This design was run with modified .lib files in place of the original ASAP7 PDK's. Gate delays, capacitances and power were changed (see the excerpt below), so these are not the results of the original ASAP7. The PDK's .lef, .gds and wire RC files are unchanged.

## config.mk

```make
export PLATFORM = asap7
export DESIGN_NAME = bf_mem_arbiter_flat
export DESIGN_NICKNAME = d
export VERILOG_FILES = /design/src/rtl/bf_mem_arbiter_if.sv /design/src/rtl/bf_mem_arbiter.sv /design/src/flat_wrapper.sv
export SDC_FILE = /design/constraint.sdc
export NUM_CORES = 1
export LEC_CHECK = 0
export BUFFER_PORTS_ARGS = -buffer_cell BUFx4_ASAP7_75t_R
export CORE_ASPECT_RATIO = 0.8
export CORE_MARGIN = 1
export CORE_UTILIZATION = 36
export CORNER = WC
export DETAILED_ROUTE_END_ITERATION = 12
export HOLD_SLACK_MARGIN = 12.0
export MAX_ROUTING_LAYER = M5
export PLACE_DENSITY = 0.69
export SETUP_SLACK_MARGIN = 40.0
export SYNTH_ARGS = -nofsm -noshare
export SYNTH_HDL_FRONTEND = slang
export SYNTH_SLANG_ARGS = --single-unit
export WC_NLDM_LIB_FILES = /design/modified/asap7sc7p5t_AO_RVT_SS_nldm_211120.lib /design/modified/asap7sc7p5t_INVBUF_RVT_SS_nldm_220122.lib /design/modified/asap7sc7p5t_OA_RVT_SS_nldm_211120.lib /design/modified/asap7sc7p5t_SIMPLE_RVT_SS_nldm_211120.lib /design/modified/asap7sc7p5t_SEQ_RVT_SS_nldm_220123.lib
```

## constraint.sdc

```tcl
# times in ps, capacitances in fF
create_clock -name clk -period 860 [get_ports clk]
set_input_delay 129 -clock clk [delete_from_list [all_inputs] [get_ports clk]]
set_output_delay 129 -clock clk [all_outputs]
set_load 0.5 [all_outputs]
```

## src/rtl/bf_mem_arbiter_if.sv

```systemverilog
// Shared memory port handshake between the bfX requesters and the memory arbiter.
// Requesters drive req/we; the arbiter returns mux selects, memory strobes, grant and ack.
interface bf_mem_arbiter_if;
  logic [3:0] req;
  logic [3:0] we;
  logic [1:0] addr_sel;
  logic       wdata_sel;
  logic       mem_en;
  logic       mem_we;
  logic [3:0] gnt;
  logic [3:0] ack;
  logic       wr_err;
  logic       busy;

  modport master (
    output req, we,
    input  addr_sel, wdata_sel, mem_en, mem_we, gnt, ack, wr_err, busy
  );

  modport slave (
    input  req, we,
    output addr_sel, wdata_sel, mem_en, mem_we, gnt, ack, wr_err, busy
  );
endinterface

```

## src/rtl/bf_mem_arbiter.sv

```systemverilog
// Arbiter for the single shared bfX memory port: picks a requester, strobes memory once,
// waits out the read latency and returns a one-cycle ack to the winner.
module bf_mem_arbiter #(
  parameter int MEM_LAT  = 2,
  parameter bit DBG_PRIO = 1'b1
) (
  input  logic               clk,
  input  logic               rst_n,
  bf_mem_arbiter_if.slave    bus
);

  typedef enum logic [1:0] {
    IDLE  = 2'd0,
    GRANT = 2'd1,
    WAIT  = 2'd2,
    ACK   = 2'd3
  } state_t;

  // WAIT covers MEM_LAT-1 cycles; with MEM_LAT=1 it is skipped and the load is unused
  localparam logic [3:0] CNT_LOAD = (MEM_LAT > 1) ? 4'(MEM_LAT - 2) : 4'd0;

  state_t     state_r;
  logic [3:0] cnt_r;
  logic [1:0] rr_last_r;
  logic [1:0] addr_sel_r;
  logic       wdata_sel_r;
  logic       mem_en_r;
  logic       mem_we_r;
  logic [3:0] gnt_r;
  logic [3:0] ack_r;
  logic       wr_err_r;
  logic       busy_r;
  logic [1:0] win_s;

  function automatic logic [3:0] onehot(input logic [1:0] idx);
    return 4'b0001 << idx;
  endfunction

  // Debug override first, otherwise first set bit searching upward from last+1 (wraps to last)
  function automatic logic [1:0] pick_winner(input logic [3:0] req, input logic [1:0] last);
    logic [1:0] idx;
    logic [1:0] win;
    logic       found;
    win   = 2'd3;
    found = DBG_PRIO & req[3];
    for (int i = 1; i <= 4; i++) begin
      idx   = last + 2'(i);
      win   = (!found && req[idx]) ? idx : win;
      found = found | req[idx];
    end
    return win;
  endfunction

  // Winner candidate for the current IDLE cycle
  always_comb begin
    win_s = pick_winner(bus.req, rr_last_r);
  end

  // Access sequencer with all outputs registered
  always_ff @(posedge clk or negedge rst_n) begin
    if (!rst_n) begin
      state_r     <= IDLE;
      cnt_r       <= 4'd0;
      rr_last_r   <= 2'd3;
      addr_sel_r  <= 2'd0;
      wdata_sel_r <= 1'b0;
      mem_en_r    <= 1'b0;
      mem_we_r    <= 1'b0;
      gnt_r       <= 4'd0;
      ack_r       <= 4'd0;
      wr_err_r    <= 1'b0;
      busy_r      <= 1'b0;
    end else begin
      case (state_r)
        IDLE: begin
          if (|bus.req) begin
            state_r     <= GRANT;
            rr_last_r   <= win_s;
            gnt_r       <= onehot(win_s);
            addr_sel_r  <= win_s;
            wdata_sel_r <= (win_s == 2'd3);
            mem_en_r    <= 1'b1;
            // Only requesters 1 and 3 may write; 0 and 2 are demoted to a read
            mem_we_r    <= bus.we[win_s] & win_s[0];
            wr_err_r    <= bus.we[win_s] & ~win_s[0];
            busy_r      <= 1'b1;
          end else begin
            state_r  <= IDLE;
            mem_en_r <= 1'b0;
            mem_we_r <= 1'b0;
            wr_err_r <= 1'b0;
            busy_r   <= 1'b0;
          end
        end
        GRANT: begin
          mem_en_r <= 1'b0;
          mem_we_r <= 1'b0;
          wr_err_r <= 1'b0;
          if (MEM_LAT == 1) begin
            state_r <= ACK;
            ack_r   <= gnt_r;
          end else begin
            state_r <= WAIT;
            cnt_r   <= CNT_LOAD;
          end
        end
        WAIT: begin
          if (cnt_r == 4'd0) begin
            state_r <= ACK;
            ack_r   <= gnt_r;
          end else begin
            cnt_r <= cnt_r - 4'd1;
          end
        end
        ACK: begin
          // No arbitration here so a stale req is never regranted
          state_r <= IDLE;
          gnt_r   <= 4'd0;
          ack_r   <= 4'd0;
          busy_r  <= 1'b0;
        end
        default: begin
          state_r  <= IDLE;
          gnt_r    <= 4'd0;
          ack_r    <= 4'd0;
          mem_en_r <= 1'b0;
          mem_we_r <= 1'b0;
          wr_err_r <= 1'b0;
          busy_r   <= 1'b0;
        end
      endcase
    end
  end

  assign bus.addr_sel  = addr_sel_r;
  assign bus.wdata_sel = wdata_sel_r;
  assign bus.mem_en    = mem_en_r;
  assign bus.mem_we    = mem_we_r;
  assign bus.gnt       = gnt_r;
  assign bus.ack       = ack_r;
  assign bus.wr_err    = wr_err_r;
  assign bus.busy      = busy_r;

endmodule
```

## src/flat_wrapper.sv

```systemverilog
// flat-port wrapper written by rule: the top's interface ports become plain ports
module bf_mem_arbiter_flat 
#(
  parameter int MEM_LAT  = 2,
  parameter bit DBG_PRIO = 1'b1
)
  (clk, rst_n, bus_req, bus_we, bus_addr_sel, bus_wdata_sel, bus_mem_en, bus_mem_we, bus_gnt, bus_ack, bus_wr_err, bus_busy);
  bf_mem_arbiter_if bus_i ();
  input  logic clk;
  input  logic rst_n;
  input wire logic [$bits(bus_i.req)-1:0] bus_req;
  input wire logic [$bits(bus_i.we)-1:0] bus_we;
  output wire logic [$bits(bus_i.addr_sel)-1:0] bus_addr_sel;
  output wire logic [$bits(bus_i.wdata_sel)-1:0] bus_wdata_sel;
  output wire logic [$bits(bus_i.mem_en)-1:0] bus_mem_en;
  output wire logic [$bits(bus_i.mem_we)-1:0] bus_mem_we;
  output wire logic [$bits(bus_i.gnt)-1:0] bus_gnt;
  output wire logic [$bits(bus_i.ack)-1:0] bus_ack;
  output wire logic [$bits(bus_i.wr_err)-1:0] bus_wr_err;
  output wire logic [$bits(bus_i.busy)-1:0] bus_busy;
  assign bus_i.req = bus_req;
  assign bus_i.we = bus_we;
  assign bus_addr_sel = bus_i.addr_sel;
  assign bus_wdata_sel = bus_i.wdata_sel;
  assign bus_mem_en = bus_i.mem_en;
  assign bus_mem_we = bus_i.mem_we;
  assign bus_gnt = bus_i.gnt;
  assign bus_ack = bus_i.ack;
  assign bus_wr_err = bus_i.wr_err;
  assign bus_busy = bus_i.busy;
  bf_mem_arbiter #(.MEM_LAT(MEM_LAT), .DBG_PRIO(DBG_PRIO)) u_core (.clk(clk), .rst_n(rst_n), .bus(bus_i));
endmodule
```

## asap7_excerpts/config.mk

```make
# Excerpt of asap7/config.mk
# The design's config.mk overrides what is set with ?=.
export DONT_USE_CELLS          = *x1p*_ASAP7* *xp*_ASAP7*
export DONT_USE_CELLS          += SDF* ICG*
export MIN_ROUTING_LAYER       ?= M2
export MIN_CLK_ROUTING_LAYER   ?= M4
export MAX_ROUTING_LAYER       ?= M7
```

## asap7_excerpts/tech.lef

```lef
# Excerpt of asap7/lef/asap7_tech_1x_201209.lef
LAYER M1
  TYPE ROUTING ;
  DIRECTION VERTICAL ;
  PITCH 0.036 ;
  WIDTH 0.018 ;
END M1
LAYER M2
  TYPE ROUTING ;
  DIRECTION HORIZONTAL ;
  WIDTH 0.018 ;
  PITCH 0.045 0.036 ;
END M2
LAYER M3
  TYPE ROUTING ;
  DIRECTION VERTICAL ;
  PITCH 0.036 ;
  WIDTH 0.018 ;
END M3
LAYER M4
  TYPE ROUTING ;
  DIRECTION HORIZONTAL ;
  PITCH 0.048 ;
  WIDTH 0.024 ;
END M4
LAYER M5
  TYPE ROUTING ;
  DIRECTION VERTICAL ;
  PITCH 0.048 ;
  WIDTH 0.024 ;
END M5
LAYER M6
  TYPE ROUTING ;
  DIRECTION HORIZONTAL ;
  PITCH 0.064 ;
  WIDTH 0.032 ;
END M6
LAYER M7
  TYPE ROUTING ;
  DIRECTION VERTICAL ;
  PITCH 0.064 ;
  WIDTH 0.032 ;
  TYPE ROUTING ;
  DIRECTION VERTICAL ;
END M7
# Excerpt of asap7/lef/asap7sc7p5t_28_R_1x_220121a.lef
SITE asap7sc7p5t
  CLASS CORE ;
  SIZE 0.054 BY 0.270 ;
END asap7sc7p5t
```

## asap7_excerpts/setRC.tcl

```tcl
# Excerpt of asap7/setRC.tcl
# kohm/um and fF/um, for estimates until the routed wires are extracted.
set_layer_rc -layer M2 -resistance 4.62311E-02 -capacitance 1.84542E-01
set_layer_rc -layer M3 -resistance 3.63251E-02 -capacitance 1.53955E-01
set_layer_rc -layer M4 -resistance 2.03083E-02 -capacitance 1.89434E-01
set_layer_rc -layer M5 -resistance 1.93005E-02 -capacitance 1.71593E-01
set_layer_rc -layer M6 -resistance 1.18619E-02 -capacitance 1.76146E-01
set_layer_rc -layer M7 -resistance 1.25311E-02 -capacitance 1.47030E-01
set_wire_rc -signal -resistance 3.23151E-02 -capacitance 1.73323E-01
set_wire_rc -clock -resistance 5.13971E-02 -capacitance 1.44549E-01
```

## asap7_excerpts/modified/cells.lib

```liberty
/* modified .lib: these are not the original PDK's values */
/* Excerpt of the modified library that the flow read. It holds, for a selection of cell families,
   the type with the most total area after synthesis of run 1. Some cells of the worst setup path
   after layout of run 1 are included. Some of that path's arcs have their delay table, with only
   the index points near the path's slews and loads. Of an arc's conditions, only those that set its
   delay on the path are kept. Further tables are examples, with their first few index points only.
   All files have the units and conditions of the first. Everything else is left out. */
/* /design/modified/asap7sc7p5t_AO_RVT_SS_nldm_211120.lib (modified) */
library (asap7sc7p5t_AO_RVT_SS_nldm_211120) {
  delay_model : table_lookup;
  capacitive_load_unit (1,ff);
  leakage_power_unit : "1pW";
  time_unit : "1ps";
  voltage_unit : "1V";
  nom_voltage : 0.63;
  lu_table_template (delay_template_7x7_x1) {
    variable_1 : input_net_transition;
    variable_2 : total_output_net_capacitance;
  }
  power_lut_template (power_template_7x7_x1) {
    variable_1 : input_transition_time;
    variable_2 : total_output_net_capacitance;
  }
  cell (AO22x1_ASAP7_75t_R) {
    area : 0.13122;
    leakage_power () {
      value : 2431.29;
    }
    pin (Y) {
      direction : output;
      function : "(A1 * A2) + (B1 * B2)";
      timing () {
        related_pin : "B1";
        timing_sense : positive_unate;
        timing_type : combinational;
        when : "(!A1 * A2 * B2)";
        cell_rise (delay_template_7x7_x1) {
          index_1 ("5, 10, 20, 40, 80");
          index_2 ("0.72, 1.44");
          values ( \
            "21.3407, 25.4134", \
            "22.262, 26.3332", \
            "24.0628, 28.128", \
            "27.5248, 31.6111", \
            "32.9682, 37.1823" \
          );
        }
      }
      internal_power () {
        related_pin : "B2";
        when : "(!A1 * !A2 * B1)";
        rise_power (power_template_7x7_x1) {
          index_1 ("5, 10");
          index_2 ("0.72, 1.44");
          values ( \
            "0.0983335, 0.102002", \
            "0.0964762, 0.0999196" \
          );
        }
      }
    }
    pin (A1) {
      direction : input;
      capacitance : 0.406476;
      rise_capacitance : 0.406476;
      fall_capacitance : 0.40484;
    }
    pin (A2) {
      direction : input;
      capacitance : 0.445394;
      rise_capacitance : 0.442616;
      fall_capacitance : 0.445394;
    }
    pin (B1) {
      direction : input;
      capacitance : 0.432678;
      rise_capacitance : 0.432678;
      fall_capacitance : 0.42708;
    }
    pin (B2) {
      direction : input;
      capacitance : 0.462596;
      rise_capacitance : 0.462596;
      fall_capacitance : 0.462382;
    }
  }
}
/* /design/modified/asap7sc7p5t_INVBUF_RVT_SS_nldm_220122.lib (modified) */
library (asap7sc7p5t_INVBUF_RVT_SS_nldm_211120) {
  lu_table_template (delay_template_7x7_x1) {
    variable_1 : input_net_transition;
    variable_2 : total_output_net_capacitance;
  }
  power_lut_template (power_template_7x7_x1) {
    variable_1 : input_transition_time;
    variable_2 : total_output_net_capacitance;
  }
  cell (BUFx6f_ASAP7_75t_R) {
    area : 0.1458;
    leakage_power () {
      value : 9674.68;
    }
    pin (Y) {
      direction : output;
      function : "A";
      timing () {
        related_pin : "A";
        timing_sense : positive_unate;
        timing_type : combinational;
        cell_rise (delay_template_7x7_x1) {
          index_1 ("5, 10");
          index_2 ("2.88, 5.76, 11.52");
          values ( \
            "25.4615, 30.1584, 38.4918", \
            "27.8199, 32.5967, 40.8606" \
          );
        }
      }
    }
    pin (A) {
      direction : input;
      capacitance : 1.20878;
      rise_capacitance : 1.20878;
      fall_capacitance : 1.20746;
    }
  }
  cell (INVx1_ASAP7_75t_R) {
    area : 0.04374;
    leakage_power () {
      value : 650.585;
    }
    pin (Y) {
      direction : output;
      function : "!A";
      timing () {
        related_pin : "A";
        timing_sense : negative_unate;
        timing_type : combinational;
        cell_rise (delay_template_7x7_x1) {
          index_1 ("80, 160");
          index_2 ("5.76, 11.52");
          values ( \
            "57.8416, 88.0049", \
            "78.9011, 113.033" \
          );
        }
      }
      internal_power () {
        related_pin : "A";
        rise_power (power_template_7x7_x1) {
          index_1 ("5, 10, 20");
          index_2 ("0.72, 1.44, 2.88");
          values ( \
            "0.101631, 0.1032, 0.104315", \
            "0.0987259, 0.100962, 0.102277", \
            "0.0953969, 0.096943, 0.0985906" \
          );
        }
      }
    }
    pin (A) {
      direction : input;
      capacitance : 0.4688;
      rise_capacitance : 0.4688;
      fall_capacitance : 0.468271;
    }
  }
}
/* /design/modified/asap7sc7p5t_OA_RVT_SS_nldm_211120.lib (modified) */
library (asap7sc7p5t_OA_RVT_SS_nldm_211120) {
  lu_table_template (delay_template_7x7_x1) {
    variable_1 : input_net_transition;
    variable_2 : total_output_net_capacitance;
  }
  cell (OA21x2_ASAP7_75t_R) {
    area : 0.10206;
    leakage_power () {
      value : 2870.03;
    }
    pin (Y) {
      direction : output;
      function : "(A1 * B) + (A2 * B)";
      timing () {
        related_pin : "A1";
        timing_sense : positive_unate;
        timing_type : combinational;
        cell_rise (delay_template_7x7_x1) {
          index_1 ("5, 10, 20");
          index_2 ("1.44, 2.88, 5.76");
          values ( \
            "22.346, 26.6396, 34.1337", \
            "23.479, 27.7786, 35.2751", \
            "26.0337, 30.3128, 37.815" \
          );
        }
      }
    }
    pin (A1) {
      direction : input;
      capacitance : 0.569436;
      rise_capacitance : 0.564247;
      fall_capacitance : 0.569436;
    }
    pin (A2) {
      direction : input;
      capacitance : 0.602646;
      rise_capacitance : 0.602646;
      fall_capacitance : 0.601781;
    }
    pin (B) {
      direction : input;
      capacitance : 0.590085;
      rise_capacitance : 0.590085;
      fall_capacitance : 0.583357;
    }
  }
}
/* /design/modified/asap7sc7p5t_SIMPLE_RVT_SS_nldm_211120.lib (modified) */
library (asap7sc7p5t_SIMPLE_RVT_SS_nldm_211120) {
  lu_table_template (delay_template_7x7_x1) {
    variable_1 : input_net_transition;
    variable_2 : total_output_net_capacitance;
  }
  cell (AND3x1_ASAP7_75t_R) {
    area : 0.08748;
    leakage_power () {
      value : 1296.71;
    }
    pin (Y) {
      direction : output;
      function : "(A * B * C)";
      timing () {
        related_pin : "A";
        timing_sense : positive_unate;
        timing_type : combinational;
        cell_rise (delay_template_7x7_x1) {
          index_1 ("40, 80, 160");
          index_2 ("2.88, 5.76");
          values ( \
            "71.7384, 95.0751", \
            "83.3769, 106.852", \
            "99.7534, 123.293" \
          );
        }
      }
    }
    pin (A) {
      direction : input;
      capacitance : 0.565128;
      rise_capacitance : 0.563457;
      fall_capacitance : 0.565128;
    }
    pin (B) {
      direction : input;
      capacitance : 0.526467;
      rise_capacitance : 0.526467;
      fall_capacitance : 0.517044;
    }
    pin (C) {
      direction : input;
      capacitance : 0.525653;
      rise_capacitance : 0.525653;
      fall_capacitance : 0.514409;
    }
  }
  cell (NAND2x1_ASAP7_75t_R) {
    area : 0.08748;
    leakage_power () {
      value : 907.711;
    }
    pin (Y) {
      direction : output;
      function : "(!A) + (!B)";
      timing () {
        related_pin : "A";
        timing_sense : negative_unate;
        timing_type : combinational;
        cell_rise (delay_template_7x7_x1) {
          index_1 ("5, 10, 20");
          index_2 ("0.72, 1.44");
          values ( \
            "12.9827, 17.0994", \
            "14.4088, 18.5608", \
            "17.4771, 21.6039" \
          );
        }
      }
    }
    pin (A) {
      direction : input;
      capacitance : 0.897152;
      rise_capacitance : 0.897152;
      fall_capacitance : 0.865647;
    }
    pin (B) {
      direction : input;
      capacitance : 0.896711;
      rise_capacitance : 0.896621;
      fall_capacitance : 0.896711;
    }
  }
  cell (NOR2x1_ASAP7_75t_R) {
    area : 0.08748;
    leakage_power () {
      value : 1325.48;
    }
    pin (Y) {
      direction : output;
      function : "(!A * !B)";
      timing () {
        related_pin : "A";
        timing_sense : negative_unate;
        timing_type : combinational;
        cell_rise (delay_template_7x7_x1) {
          index_1 ("5, 10, 20");
          index_2 ("0.72, 1.44");
          values ( \
            "15.0603, 20.0824", \
            "16.8229, 21.8823", \
            "19.8744, 24.9715" \
          );
        }
      }
    }
    pin (A) {
      direction : input;
      capacitance : 0.808576;
      rise_capacitance : 0.785259;
      fall_capacitance : 0.808576;
    }
    pin (B) {
      direction : input;
      capacitance : 0.821862;
      rise_capacitance : 0.821862;
      fall_capacitance : 0.820381;
    }
  }
  cell (OR2x2_ASAP7_75t_R) {
    area : 0.08748;
    leakage_power () {
      value : 2512.31;
    }
    pin (Y) {
      direction : output;
      function : "(A) + (B)";
      timing () {
        related_pin : "A";
        timing_sense : positive_unate;
        timing_type : combinational;
        cell_rise (delay_template_7x7_x1) {
          index_1 ("5, 10");
          index_2 ("1.44, 2.88, 5.76");
          values ( \
            "25.1795, 30.3012, 39.5711", \
            "26.9971, 32.114, 41.4131" \
          );
        }
      }
    }
    pin (A) {
      direction : input;
      capacitance : 0.378427;
      rise_capacitance : 0.371714;
      fall_capacitance : 0.378427;
    }
    pin (B) {
      direction : input;
      capacitance : 0.389457;
      rise_capacitance : 0.389457;
      fall_capacitance : 0.388652;
    }
  }
  cell (TIEHIx1_ASAP7_75t_R) {
    area : 0.04374;
    leakage_power () {
      value : 1.9862;
    }
    pin (H) {
      direction : output;
      function : "1";
    }
  }
  cell (XOR2x2_ASAP7_75t_R) {
    area : 0.16038;
    leakage_power () {
      value : 5068.96;
    }
    pin (Y) {
      direction : output;
      function : "(A * !B) + (!A * B)";
      timing () {
        related_pin : "A";
        timing_sense : positive_unate;
        timing_type : combinational;
        when : "!B";
        cell_rise (delay_template_7x7_x1) {
          index_1 ("5, 10, 20");
          index_2 ("1.44, 2.88");
          values ( \
            "23.0016, 27.2531", \
            "24.0158, 28.2582", \
            "25.763, 30.0052" \
          );
        }
      }
    }
    pin (A) {
      direction : input;
      capacitance : 0.711694;
      rise_capacitance : 0.658146;
      fall_capacitance : 0.711694;
    }
    pin (B) {
      direction : input;
      capacitance : 0.756971;
      rise_capacitance : 0.756971;
      fall_capacitance : 0.750248;
    }
  }
}
/* /design/modified/asap7sc7p5t_SEQ_RVT_SS_nldm_220123.lib (modified) */
library (asap7sc7p5t_SEQ_RVT_SS_nldm_220123) {
  lu_table_template (delay_template_7x7) {
    variable_1 : input_net_transition;
    variable_2 : total_output_net_capacitance;
  }
  power_lut_template (passive_power_template_7x1) {
    variable_1 : input_transition_time;
  }
  cell (DFFASRHQNx1_ASAP7_75t_R) {
    area : 0.37908;
    leakage_power () {
      value : 5646.19;
    }
    pin (QN) {
      direction : output;
      function : "IQN";
      timing () {
        related_pin : "CLK";
        timing_sense : non_unate;
        timing_type : rising_edge;
        cell_fall (delay_template_7x7) {
          index_1 ("20, 40, 80");
          index_2 ("11.52, 23.04");
          values ( \
            "121.995, 165.613", \
            "127.196, 170.8", \
            "135.506, 179.07" \
          );
        }
      }
    }
    pin (CLK) {
      direction : input;
      capacitance : 0.364545;
      rise_capacitance : 0.364545;
      fall_capacitance : 0.364053;
      internal_power () {
        when : "(!D * !RESETN * !SETN * !QN)";
        rise_power (passive_power_template_7x1) {
          index_1 ("5, 10");
          values ( \
            "0.193164, 0.191733" \
          );
        }
      }
    }
    pin (D) {
      direction : input;
      capacitance : 0.443361;
      rise_capacitance : 0.443361;
      fall_capacitance : 0.438222;
    }
    pin (RESETN) {
      direction : input;
      capacitance : 0.591381;
      rise_capacitance : 0.591381;
      fall_capacitance : 0.588895;
    }
    pin (SETN) {
      direction : input;
      capacitance : 0.862184;
      rise_capacitance : 0.862184;
      fall_capacitance : 0.861756;
    }
    ff (IQN,IQNN) {
      clear : "!SETN";
      clocked_on : "CLK";
      next_state : "!D";
      preset : "!RESETN";
    }
  }
}
```

(results with the modified .lib)
Cells and area after synthesis of run 1, for the excerpt's cell types
- instances and area (library cell ; number ; area of all instances (sq um)):
    DFFASRHQNx1 ; 23 ; 8.719
    AO22x1 ; 10 ; 1.312
    INVx1 ; 21 ; 0.919
    AND3x1 ; 9 ; 0.787
    NAND2x1 ; 7 ; 0.612
    OA21x2 ; 4 ; 0.408
    NOR2x1 ; 4 ; 0.350
    BUFx6f ; 2 ; 0.292
    OR2x2 ; 2 ; 0.175
    XOR2x2 ; 1 ; 0.160
    TIEHIx1 ; 1 ; 0.044
    other types (16) ; 44 ; 4.666
    all cells ; 128 ; 18.444

Worst setup path after layout of run 1, arc by arc
Extracted parasitics: loads include the wires, and delays are computed at the effective capacitance, not at the whole load.
- kind: register -> register
- clock arrival at the launching flip-flop: 84.8 ps
- arcs (library cell ; arc ; edges ; wire delay to the input (ps) ; input slew (ps) ; load capacitance (fF) ; cell delay (ps) ; output arrival (ps)):
    DFFASRHQNx1 ; CLK -> QN ; rise -> fall ; 0.0 ; 61.1 ; 14.03 ; 139.8 ; 224.6
    INVx1 ; A -> Y ; fall -> rise ; 0.7 ; 129.2 ; 8.78 ; 87.3 ; 312.5
    AND3x1 ; A -> Y ; rise -> rise ; 1.3 ; 125.4 ; 3.07 ; 94.1 ; 407.9
    AO22x1 ; B1 -> Y ; rise -> rise ; 0.5 ; 67.7 ; 0.57 ; 30.4 ; 438.7
    AO22x1 ; B1 -> Y ; rise -> rise ; 0.0 ; 13.4 ; 0.59 ; 22.1 ; 460.9
- arrival: 460.9 ps
- required time: 925.3 ps
- path slack: 464.3 ps

(results with the modified .lib)
==> flow_metrics.env, run 1 <==
export IMPL_synth_area_per_cell_um2=0.144
export IMPL_cp_arrival_ps=461
export IMPL_drtIter0Drc=8
export IMPL_fin_worst_skew_ps=7.59
export IMPL_vias=1360
export IMPL_viasPerCell=6.21
export IMPL_yosysTopAreaCell="DFFASRHQNx1"
export IMPL_slew_headroom=0.403
export IMPL_reg2reg_from="u_core.state_r[1]"
export IMPL_antenna_cells=0
export IMPL_die_area_um2=84.0
export IMPL_rows=23
export IMPL_tightest_slew_ps=191
export IMPL_cp_endpoint="u_core.bus.ack[2]"
export IMPL_cts_buffers=3
export IMPL_p_leak_uw=0.307
export IMPL_netlist_area_um2=18.4
export IMPL_cts_path_max_buffers=2
export IMPL_antenna_left=0
export IMPL_required_ps=925
export IMPL_yosysTopAreaCellShare=0.473
export IMPL_drcViolationCount=0
export IMPL_place_gp_congestion=0.531
export IMPL_status="complete, no violations"
export IMPL_grt_pass1_vias=1270
export IMPL_nNetsFinal=184
export IMPL_wire_per_inst_um=1.58
export IMPL_hold_path_class="reg2reg"
export IMPL_fmax_mhz=2530
export IMPL_cap_viol_max_count=0
export IMPL_regArea_um2=8.72
export IMPL_fp_dieW_um=10.0
export IMPL_synthCells=128
export IMPL_io_pin_count=25
export IMPL_ir_drop_v=0.00138
export IMPL_cts_max_level=1
export IMPL_yosys_register_bits=23
export IMPL_critPathKind="reg2reg"
export IMPL_async_reset_ff_frac=1.00
export IMPL_core_area_um2=49.3
export IMPL_synth_area_top_cells="DFFASRHQNx1 47%, AO22x1 7.1%, INVx1 5.0%"
export IMPL_dp_cells=215
export IMPL_grt_max_degree=24
export IMPL_dr_pass1_iters=4
export IMPL_rsz0062_at_grt="false"
export IMPL_nFillCells=247
export IMPL_rrSetupSlack_ps=464
export IMPL_syn_to_final_growth_pct=24.3
export IMPL_end_kind="flip-flop"
export IMPL_worstSetupStartpoint="u_core.state_r[1]"
export IMPL_start_util=0.374
export IMPL_power_density_nw_per_um2=4720
export IMPL_grt_pass1_wl_um=576
export IMPL_cts_root_buf="BUFx2"
export IMPL_synth_most_common_cell="DFFASRHQNx1"
export IMPL_startpoint_type="flip-flop"
export IMPL_fin_tns_setup_ps=0
export IMPL_routed_wl_um=345
export IMPL_reg2reg_depth=4
export IMPL_min_period_ps=396
export IMPL_finalSetupViolCount=0
export IMPL_clock_sinks=23
export IMPL_r2r_end="u_core.bus.ack[2]"
export IMPL_io_buffers=24
export IMPL_grt_ovfl_total=0
export IMPL_multi_input_area_um2=8.24
export IMPL_synth_cell_types=27
export IMPL_yosysSeqAreaShare=0.473
export IMPL_finalCritPeriodShare=0.460
export IMPL_dp_hpwl_um=271
export IMPL_chipHeight_um=8.40
export IMPL_drive_above_1_share=0.260
export IMPL_postCtsSetupRepairBufs=0
export IMPL_cts_tree="done"
export IMPL_final_cells=219
export IMPL_hold_viol=0
export IMPL_postCtsResizedCells=0
export IMPL_slew_viol_final=0
export IMPL_synth_commonest_cells="23 x DFFASRHQNx1, 21 x INVx1, 10 x AO22x1"
export IMPL_clock_latency_ps=85
export IMPL_cp_max_fo=19
export IMPL_clk_pin_slew_ps=61
export IMPL_grt_usage=0.0689
export IMPL_ys_flop_type="DFFASRHQNx1"
export IMPL_holdBufCountCts=0
export IMPL_ys_warn_count=1
-- kinds of logic (layout without fill, tap and decap cells) --
logic type / count (synthesis) / in the layout / share of synthesized area
flops: 23 / 23 / 0.473
other cells: 1 / 23 / 0.00237
compound gates: 42 / 42 / 0.261
xor+xnor: 1 / 1 / 0.00870
buf+inv: 26 / 49 / 0.0783
simple gates: 35 / 35 / 0.177
-- per-layer routing --
layer  track usage  routed length, um
M7               -                  0
M6               -                  0
M5          0.0174                 16
M4          0.0180                 33
M3           0.104                166
M2           0.119                128
-- cells in the final DEF, fill, tap and decap left out, types with 6 or more instances in the layout --
master        n
AND2x2        6
AND3x1        9
AO21x1        9
AO22x1       10
AO32x1        7
AOI21x1       6
BUFx4        24
DFFASRHQNx1  23
INVx1        22
NAND2x1       7
TIEHIx1      23
-- where the power goes --
| group | total, uW | switching [uW] | internal, uW |
|---|---|---|---|
| combinational | 57.0 | 22.0 | 34.7 |
| sequential | 40.5 | 9.99 | 30.4 |
| clock | 10.7 | 6.19 | 4.55 |
-- worst min path at each step --
stage / from / to / slack, ps / cells past startpoint
after floorplan: u_core.bus.addr_sel[0] / u_core.bus.addr_sel[0] / 59 / 1
after global placement: u_core.bus.addr_sel[1] / u_core.bus.addr_sel[1] / 62 / 1
after detailed placement: u_core.bus.addr_sel[1] / u_core.bus.addr_sel[1] / 63 / 1
after CTS: u_core.bus.addr_sel[1] / u_core.bus.addr_sel[1] / 61 / 1
after global routing: rst_n / u_core.bus.wr_err / 61 / 1
final: u_core.bus.addr_sel[1] / u_core.bus.addr_sel[1] / 61 / 1
-- state kept, by name, indices dropped and copies added, names as in the netlist --
name and cells:
u_core.bus.addr_sel 2, u_core.bus.busy 1, u_core.bus.wr_err 1, u_core.bus.gnt 4, u_core.state_r 2, u_core.bus.mem_en 1
u_core.bus.wdata_sel 1, u_core.bus.mem_we 1, u_core.rr_last_r 2, u_core.cnt_r 4, u_core.bus.ack 4
-- stage by stage --
| step | area, um^2 | hold WS [ps] | utilization | setup WS, ps | total power [uW] |
|---|---|---|---|---|---|
| 6_report | 22.9 | 61.0 | 0.465 | 464 | 108 |
| 5_1_grt | 22.9 | 61.2 | 0.465 | 448 | 113 |
| 4_1_cts | 22.9 | 61.4 | 0.465 | 463 | 109 |
| 3_5_place_dp | 22.7 | 62.7 | 0.460 | 437 | 98.6 |
| 3_3_place_gp | 22.7 | 61.5 | 0.460 | 444 | 97.7 |
| 2_1_floorplan | 19.4 | 58.7 | - | 510 | 81.4 |
-- worst max-delay path, stage by stage (launching register included) --
cell         delay [ps]
DFFASRHQNx1         140
INVx1                87
AND3x1               94
AO22x1               30
AO22x1               22
-- final cells by class --
cell class	instances	share of cell area
clock buffers	3	0.00954
flip-flops and latches	23	0.380
inverters	21	0.0401
repair buffers	24	0.107
clock inverters	1	0.00191
multi-input cells	78	0.359
tie cells	23	0.0439
well taps	46	0.0585
(Power assumes the default switching activity.)
==> run 2: changes to the inputs <==
==> constraint.sdc (replaced) <==
# times in ps, capacitances in fF
create_clock -name clk -period 410 [get_ports clk]
set_input_delay 61.5 -clock clk [delete_from_list [all_inputs] [get_ports clk]]
set_output_delay 61.5 -clock clk [all_outputs]
set_load 0.5 [all_outputs]
(results with the modified .lib)
==> flow_metrics.env, run 2 (synthesis results as in run 1) <==
export IMPL_clock_latency_ps=88
export IMPL_clk_pin_slew_ps=67
export IMPL_viasPerCell=6.22
export IMPL_required_ps=479
export IMPL_tightest_slew_ps=102
export IMPL_fmax_mhz=2940
export IMPL_nNetsFinal=188
export IMPL_nFillCells=273
export IMPL_status="complete, no violations"
export IMPL_fin_worst_skew_ps=8.97
export IMPL_m3_usage=0.114
export IMPL_die_area_um2=84.0
export IMPL_end_kind="flip-flop"
export IMPL_io_pin_count=25
export IMPL_ir_drop_v=0.00365
export IMPL_cts_buffers=3
export IMPL_chipHeight_um=8.40
export IMPL_slew_viol_final=0
export IMPL_dpl_worst_slack_ps=59.2
export IMPL_grt_pass1_vias=1362
export IMPL_final_cell_mix="24 x BUFx4, 23 x DFFASRHQNx1, 23 x TIEHIx1, 21 x INVx1, 10 x AO22x1"
export IMPL_fin_tns_setup_ps=0
export IMPL_cp_cell_sequence="AND2x2 > OAI21x1 > AND5x1 > AO21x1 > AO32x1"
export IMPL_cap_viol_max_count=0
export IMPL_vias=1387
export IMPL_grt_max_degree=24
export IMPL_worstSetupStartpoint="u_core.rr_last_r[1]"
export IMPL_hold_viol=0
export IMPL_dr_pass1_iters=3
export IMPL_finalSetupViolCount=0
export IMPL_drcViolationCount=0
export IMPL_core_area_um2=49.3
export IMPL_finalCritPeriodShare=0.829
export IMPL_rows=23
export IMPL_cts_max_level=1
export IMPL_min_period_ps=340
export IMPL_cts_path_max_buffers=2
export IMPL_cp_arrival_ps=408
export IMPL_grt_usage=0.0768
export IMPL_clock_sinks=23
export IMPL_r2r_end="u_core.bus.gnt[0]"
export IMPL_antenna_cells=0
export IMPL_hold_path_class="in2async"
export IMPL_fp_dieW_um=10.0
export IMPL_io_buffers=24
export IMPL_critical_path_top_delay_family="simple AND/OR/NAND/NOR gates"
export IMPL_syn_to_final_growth_pct=26.7
export IMPL_slew_headroom=0.681
export IMPL_routed_wl_um=368
export IMPL_grt_pass1_wl_um=631
export IMPL_place_gp_congestion=0.543
export IMPL_power_density_nw_per_um2=10300
export IMPL_gr_usage_m4=0.0185
export IMPL_drive_above_1_share=0.282
export IMPL_drtIter0Drc=34
export IMPL_cp_max_fo=7
export IMPL_critPathMaxStageDelay_ps=97
export IMPL_reg2reg_from="u_core.rr_last_r[1]"
export IMPL_grt_ovfl_total=0
export IMPL_critPathKind="reg2reg"
export IMPL_critical_path_buf_inv_count=0
export IMPL_top_usage_layer="M2"
export IMPL_rrSetupSlack_ps=70
export IMPL_cts_root_buf="BUFx2"
export IMPL_postCtsSetupRepairBufs=0
export IMPL_layout_commonest_cell="BUFx4"
export IMPL_start_util=0.374
export IMPL_cts_tree="done"
export IMPL_crit_slowest_cell="DFFASRHQNx1"
export IMPL_fin_ws_ps=70.3
export IMPL_wire_per_inst_um=1.65
export IMPL_reg2reg_depth=5
export IMPL_startpoint_type="flip-flop"
export IMPL_rsz0062_at_grt="false"
export IMPL_grt_use_m2=0.137
export IMPL_p_leak_uw=0.320
export IMPL_antenna_left=0
export IMPL_dp_hpwl_um=289
[run 2: where the power goes]
part	internal (uW)	switching (uW)	total, uW
Combinational	79.0	57.3	137
Clock	14.5	13.7	28.1
Sequential	63.7	12.5	76.3
Total	157	83.5	241
[run 2: worst max path at each step]
stage	cells past startpoint	endpoint
after floorplan	5	u_core.bus.gnt[0]
after global placement	5	u_core.rr_last_r[1]
after detailed placement	5	u_core.rr_last_r[0]
after CTS	5	u_core.bus.gnt[0]
after global routing	4	u_core.bus.gnt[0]
final	5	u_core.bus.gnt[0]
[run 2: through the flow]
step,hold WS [ps],total power [uW],util,cell area (um^2),cells
floorplan,29.4,171,-,19.4,150
CTS,23.3,243,0.474,23.4,223
global route,16.3,252,0.474,23.4,223
detailed placement,63.4,215,0.466,23.0,218
finish,23.3,241,0.474,23.4,223
global placement,61.1,212,0.466,23.0,218
[run 2: cell type report]
cell class                 count  area (um^2)  share of cell area
clock buffer                   4        0.335              0.0143
inverter                      21        0.919              0.0393
multi-input combinational     78         8.24               0.352
timing repair buffer          28         2.81               0.120
tie                           23         1.01              0.0430
sequential                    23         8.72               0.373
tap                           46         1.34              0.0574
[run 2: what timing repair did]
action                                 CTS  global route
hold buffers                             1             0
resized for setup                        0             0
endpoints found under the hold margin   23             0
[run 2: layer usage]
layer	routed length [um]	share of wire
M6	0	0
M2	149	0.40
M4	28	0.076
M7	0	0
M5	12	0.033
M3	177	0.48
==> run 3: changes to the inputs <==
--- a/config.mk
+++ b/config.mk
@@ -13,7 +13,7 @@
 export DETAILED_ROUTE_END_ITERATION = 12
 export HOLD_SLACK_MARGIN = 12.0
 export MAX_ROUTING_LAYER = M5
-export PLACE_DENSITY = 0.69
+export PLACE_DENSITY = 0.71
 export SETUP_SLACK_MARGIN = 40.0
 export SYNTH_ARGS = -nofsm -noshare
 export SYNTH_HDL_FRONTEND = slang
==> constraint.sdc (replaced) <==
# times in ps, capacitances in fF
create_clock -name clk -period 280 [get_ports clk]
set_input_delay 42 -clock clk [delete_from_list [all_inputs] [get_ports clk]]
set_output_delay 42 -clock clk [all_outputs]
set_load 0.5 [all_outputs]
(results with the modified .lib)
==> flow_metrics.env, run 3 (synthesis results as in run 1) <==
export IMPL_dr_pass1_iters=4
export IMPL_clock_sinks=23
export IMPL_core_area_um2=49.3
export IMPL_wire_per_inst_um=1.56
export IMPL_grt_max_degree=22
export IMPL_cp_max_fo=4
export IMPL_tightest_slew_ps=151
export IMPL_syn_to_final_growth_pct=55.7
export IMPL_nNetsFinal=236
export IMPL_reg2reg_from="u_core.rr_last_r[1]"
export IMPL_end_kind="flip-flop"
export IMPL_vias=1559
export IMPL_grt_usage=0.0848
export IMPL_reg2reg_depth=5
export IMPL_finalCritPeriodShare=1.11
export IMPL_drcViolationCount=0
export IMPL_utilization=0.583
export IMPL_fmax_mhz=3220
export IMPL_fp_dieW_um=10.0
export IMPL_place_gp_congestion=0.652
export IMPL_p_leak_uw=0.523
export IMPL_placed_area_um2=24.9
export IMPL_required_ps=353
export IMPL_cp_arrival_ps=384
export IMPL_fin_tns_setup_ps=-112
export IMPL_cts_buffers=3
export IMPL_rrSetupSlack_ps=-31
export IMPL_startpoint_type="flip-flop"
export IMPL_final_cells=271
export IMPL_fin_worst_skew_ps=8.99
export IMPL_power_density_nw_per_um2=16400
export IMPL_whs_ps=36.5
export IMPL_rsz0062_at_grt="true"
export IMPL_io_buffers=24
export IMPL_die_area_um2=84.0
export IMPL_dp_hpwl_um=309
export IMPL_slew_viol_final=0
export IMPL_grt_pass1_vias=1502
export IMPL_routed_wl_um=422
export IMPL_clk_pin_slew_ps=74
export IMPL_failed_checks="negative setup slack"
export IMPL_cts_tree="done"
export IMPL_final_area_um2=28.7
export IMPL_start_util=0.374
export IMPL_drtIter0Drc=42
export IMPL_cts_path_max_buffers=2
export IMPL_hold_path_class="in2reg"
export IMPL_hold_viol=0
export IMPL_nFillCells=268
export IMPL_grt_pass1_wl_um=695
export IMPL_viasPerCell=5.75
export IMPL_cts_max_level=1
export IMPL_drive_above_1_share=0.551
export IMPL_ir_drop_v=0.00546
export IMPL_fin_ws_ps=-31.0
export IMPL_chipHeight_um=8.40
export IMPL_io_pin_count=25
export IMPL_hold_start="bus_req[3]"
export IMPL_final_cell_mix="42 x BUFx2, 23 x DFFASRHQNx1, 23 x TIEHIx1, 19 x BUFx6f, 15 x INVx2"
export IMPL_antenna_left=0
export IMPL_slew_headroom=0.528
export IMPL_critPathKind="reg2reg"
export IMPL_clock_latency_ps=92
export IMPL_r2r_end="u_core.bus.gnt[0]"
export IMPL_status="complete, but fails checks"
export IMPL_min_to="u_core.bus.wdata_sel"
export IMPL_rows=23
export IMPL_grt_ovfl_total=0
export IMPL_antenna_cells=0
export IMPL_dp_cells=238
export IMPL_min_period_ps=311
export IMPL_hold_depth=3
export IMPL_layout_commonest_cell="BUFx2"
export IMPL_cap_viol_max_count=0
export IMPL_cts_root_buf="BUFx2"
export IMPL_finalSetupViolCount=6
-- run 3: cell count changes in the layout (fill, tap and decap cells not counted), moves of 9 or more --
cell and delta:
BUFx2 +36, INVx1 -16, BUFx6f +18, INVx2 +15, BUFx3 +9, BUFx4 -15
-- run 3: how the worst max path moves through the flow --
stage                        startpoint                endpoint  slack [ps]  cells past startpoint
floorplan           u_core.rr_last_r[1]       u_core.bus.gnt[0]         -25                      5
global placement             bus_req[0]  u_core.bus.addr_sel[0]         -24                      5
detailed placement           bus_req[0]     u_core.rr_last_r[0]         -29                      5
CTS                 u_core.rr_last_r[1]       u_core.bus.gnt[0]         -29                      5
global route        u_core.rr_last_r[1]       u_core.bus.gnt[0]         -39                      5
finish              u_core.rr_last_r[1]       u_core.bus.gnt[0]         -31                      5
-- run 3: where the power goes --
group,switching (uW),internal (uW)
Sequential,18.4,93.3
Combinational,108,208
Clock,22.4,21.2
-- run 3: layout make-up --
class                           instances  area (um^2)  share of cell area
Clock buffer                            4        0.335              0.0117
Sequential cell                        23         8.72               0.304
Tie cell                               23         1.01              0.0350
Tap cell                               46         1.34              0.0467
Timing Repair Buffer                   76         7.32               0.255
Inverter                               21         1.17              0.0406
Multi-Input combinational cell         78         8.84               0.308
-- run 3: metrics by stage --
step                total power [uW]  worst slack (ps)
floorplan                        258             -24.7
global placement                 343             -24.4
detailed placement               347             -28.7
CTS                              457             -28.9
global route                     487             -38.9
finish                           472             -31.0
-- run 3: timing repair --
item / CTS / global route
hold endpoints to repair: 23 / 0
endpoints found under the setup margin: 35 / 36
pin swaps: 9 / 10
setup buffers: 18 / 7
hold buffers: 4 / 0
resized for setup: 51 / 3
-- run 3: per-layer routing --
metal,track usage,vias up,routed length (um),part of all wire
M7,-,-,0,0
M6,-,0,0,0
M5,0.0158,0,8,0.019
M4,0.0189,17,29,0.069
M3,0.141,78,226,0.54
M2,0.139,845,158,0.37
M1,-,619,-,-
-- run 3: critical path, stage by stage (launching register included) --
cell and delay (ps):
DFFASRHQNx1 100, AND2x4 52, OAI21x1 22, AND5x1 74
AO21x1 20, AO32x1 25
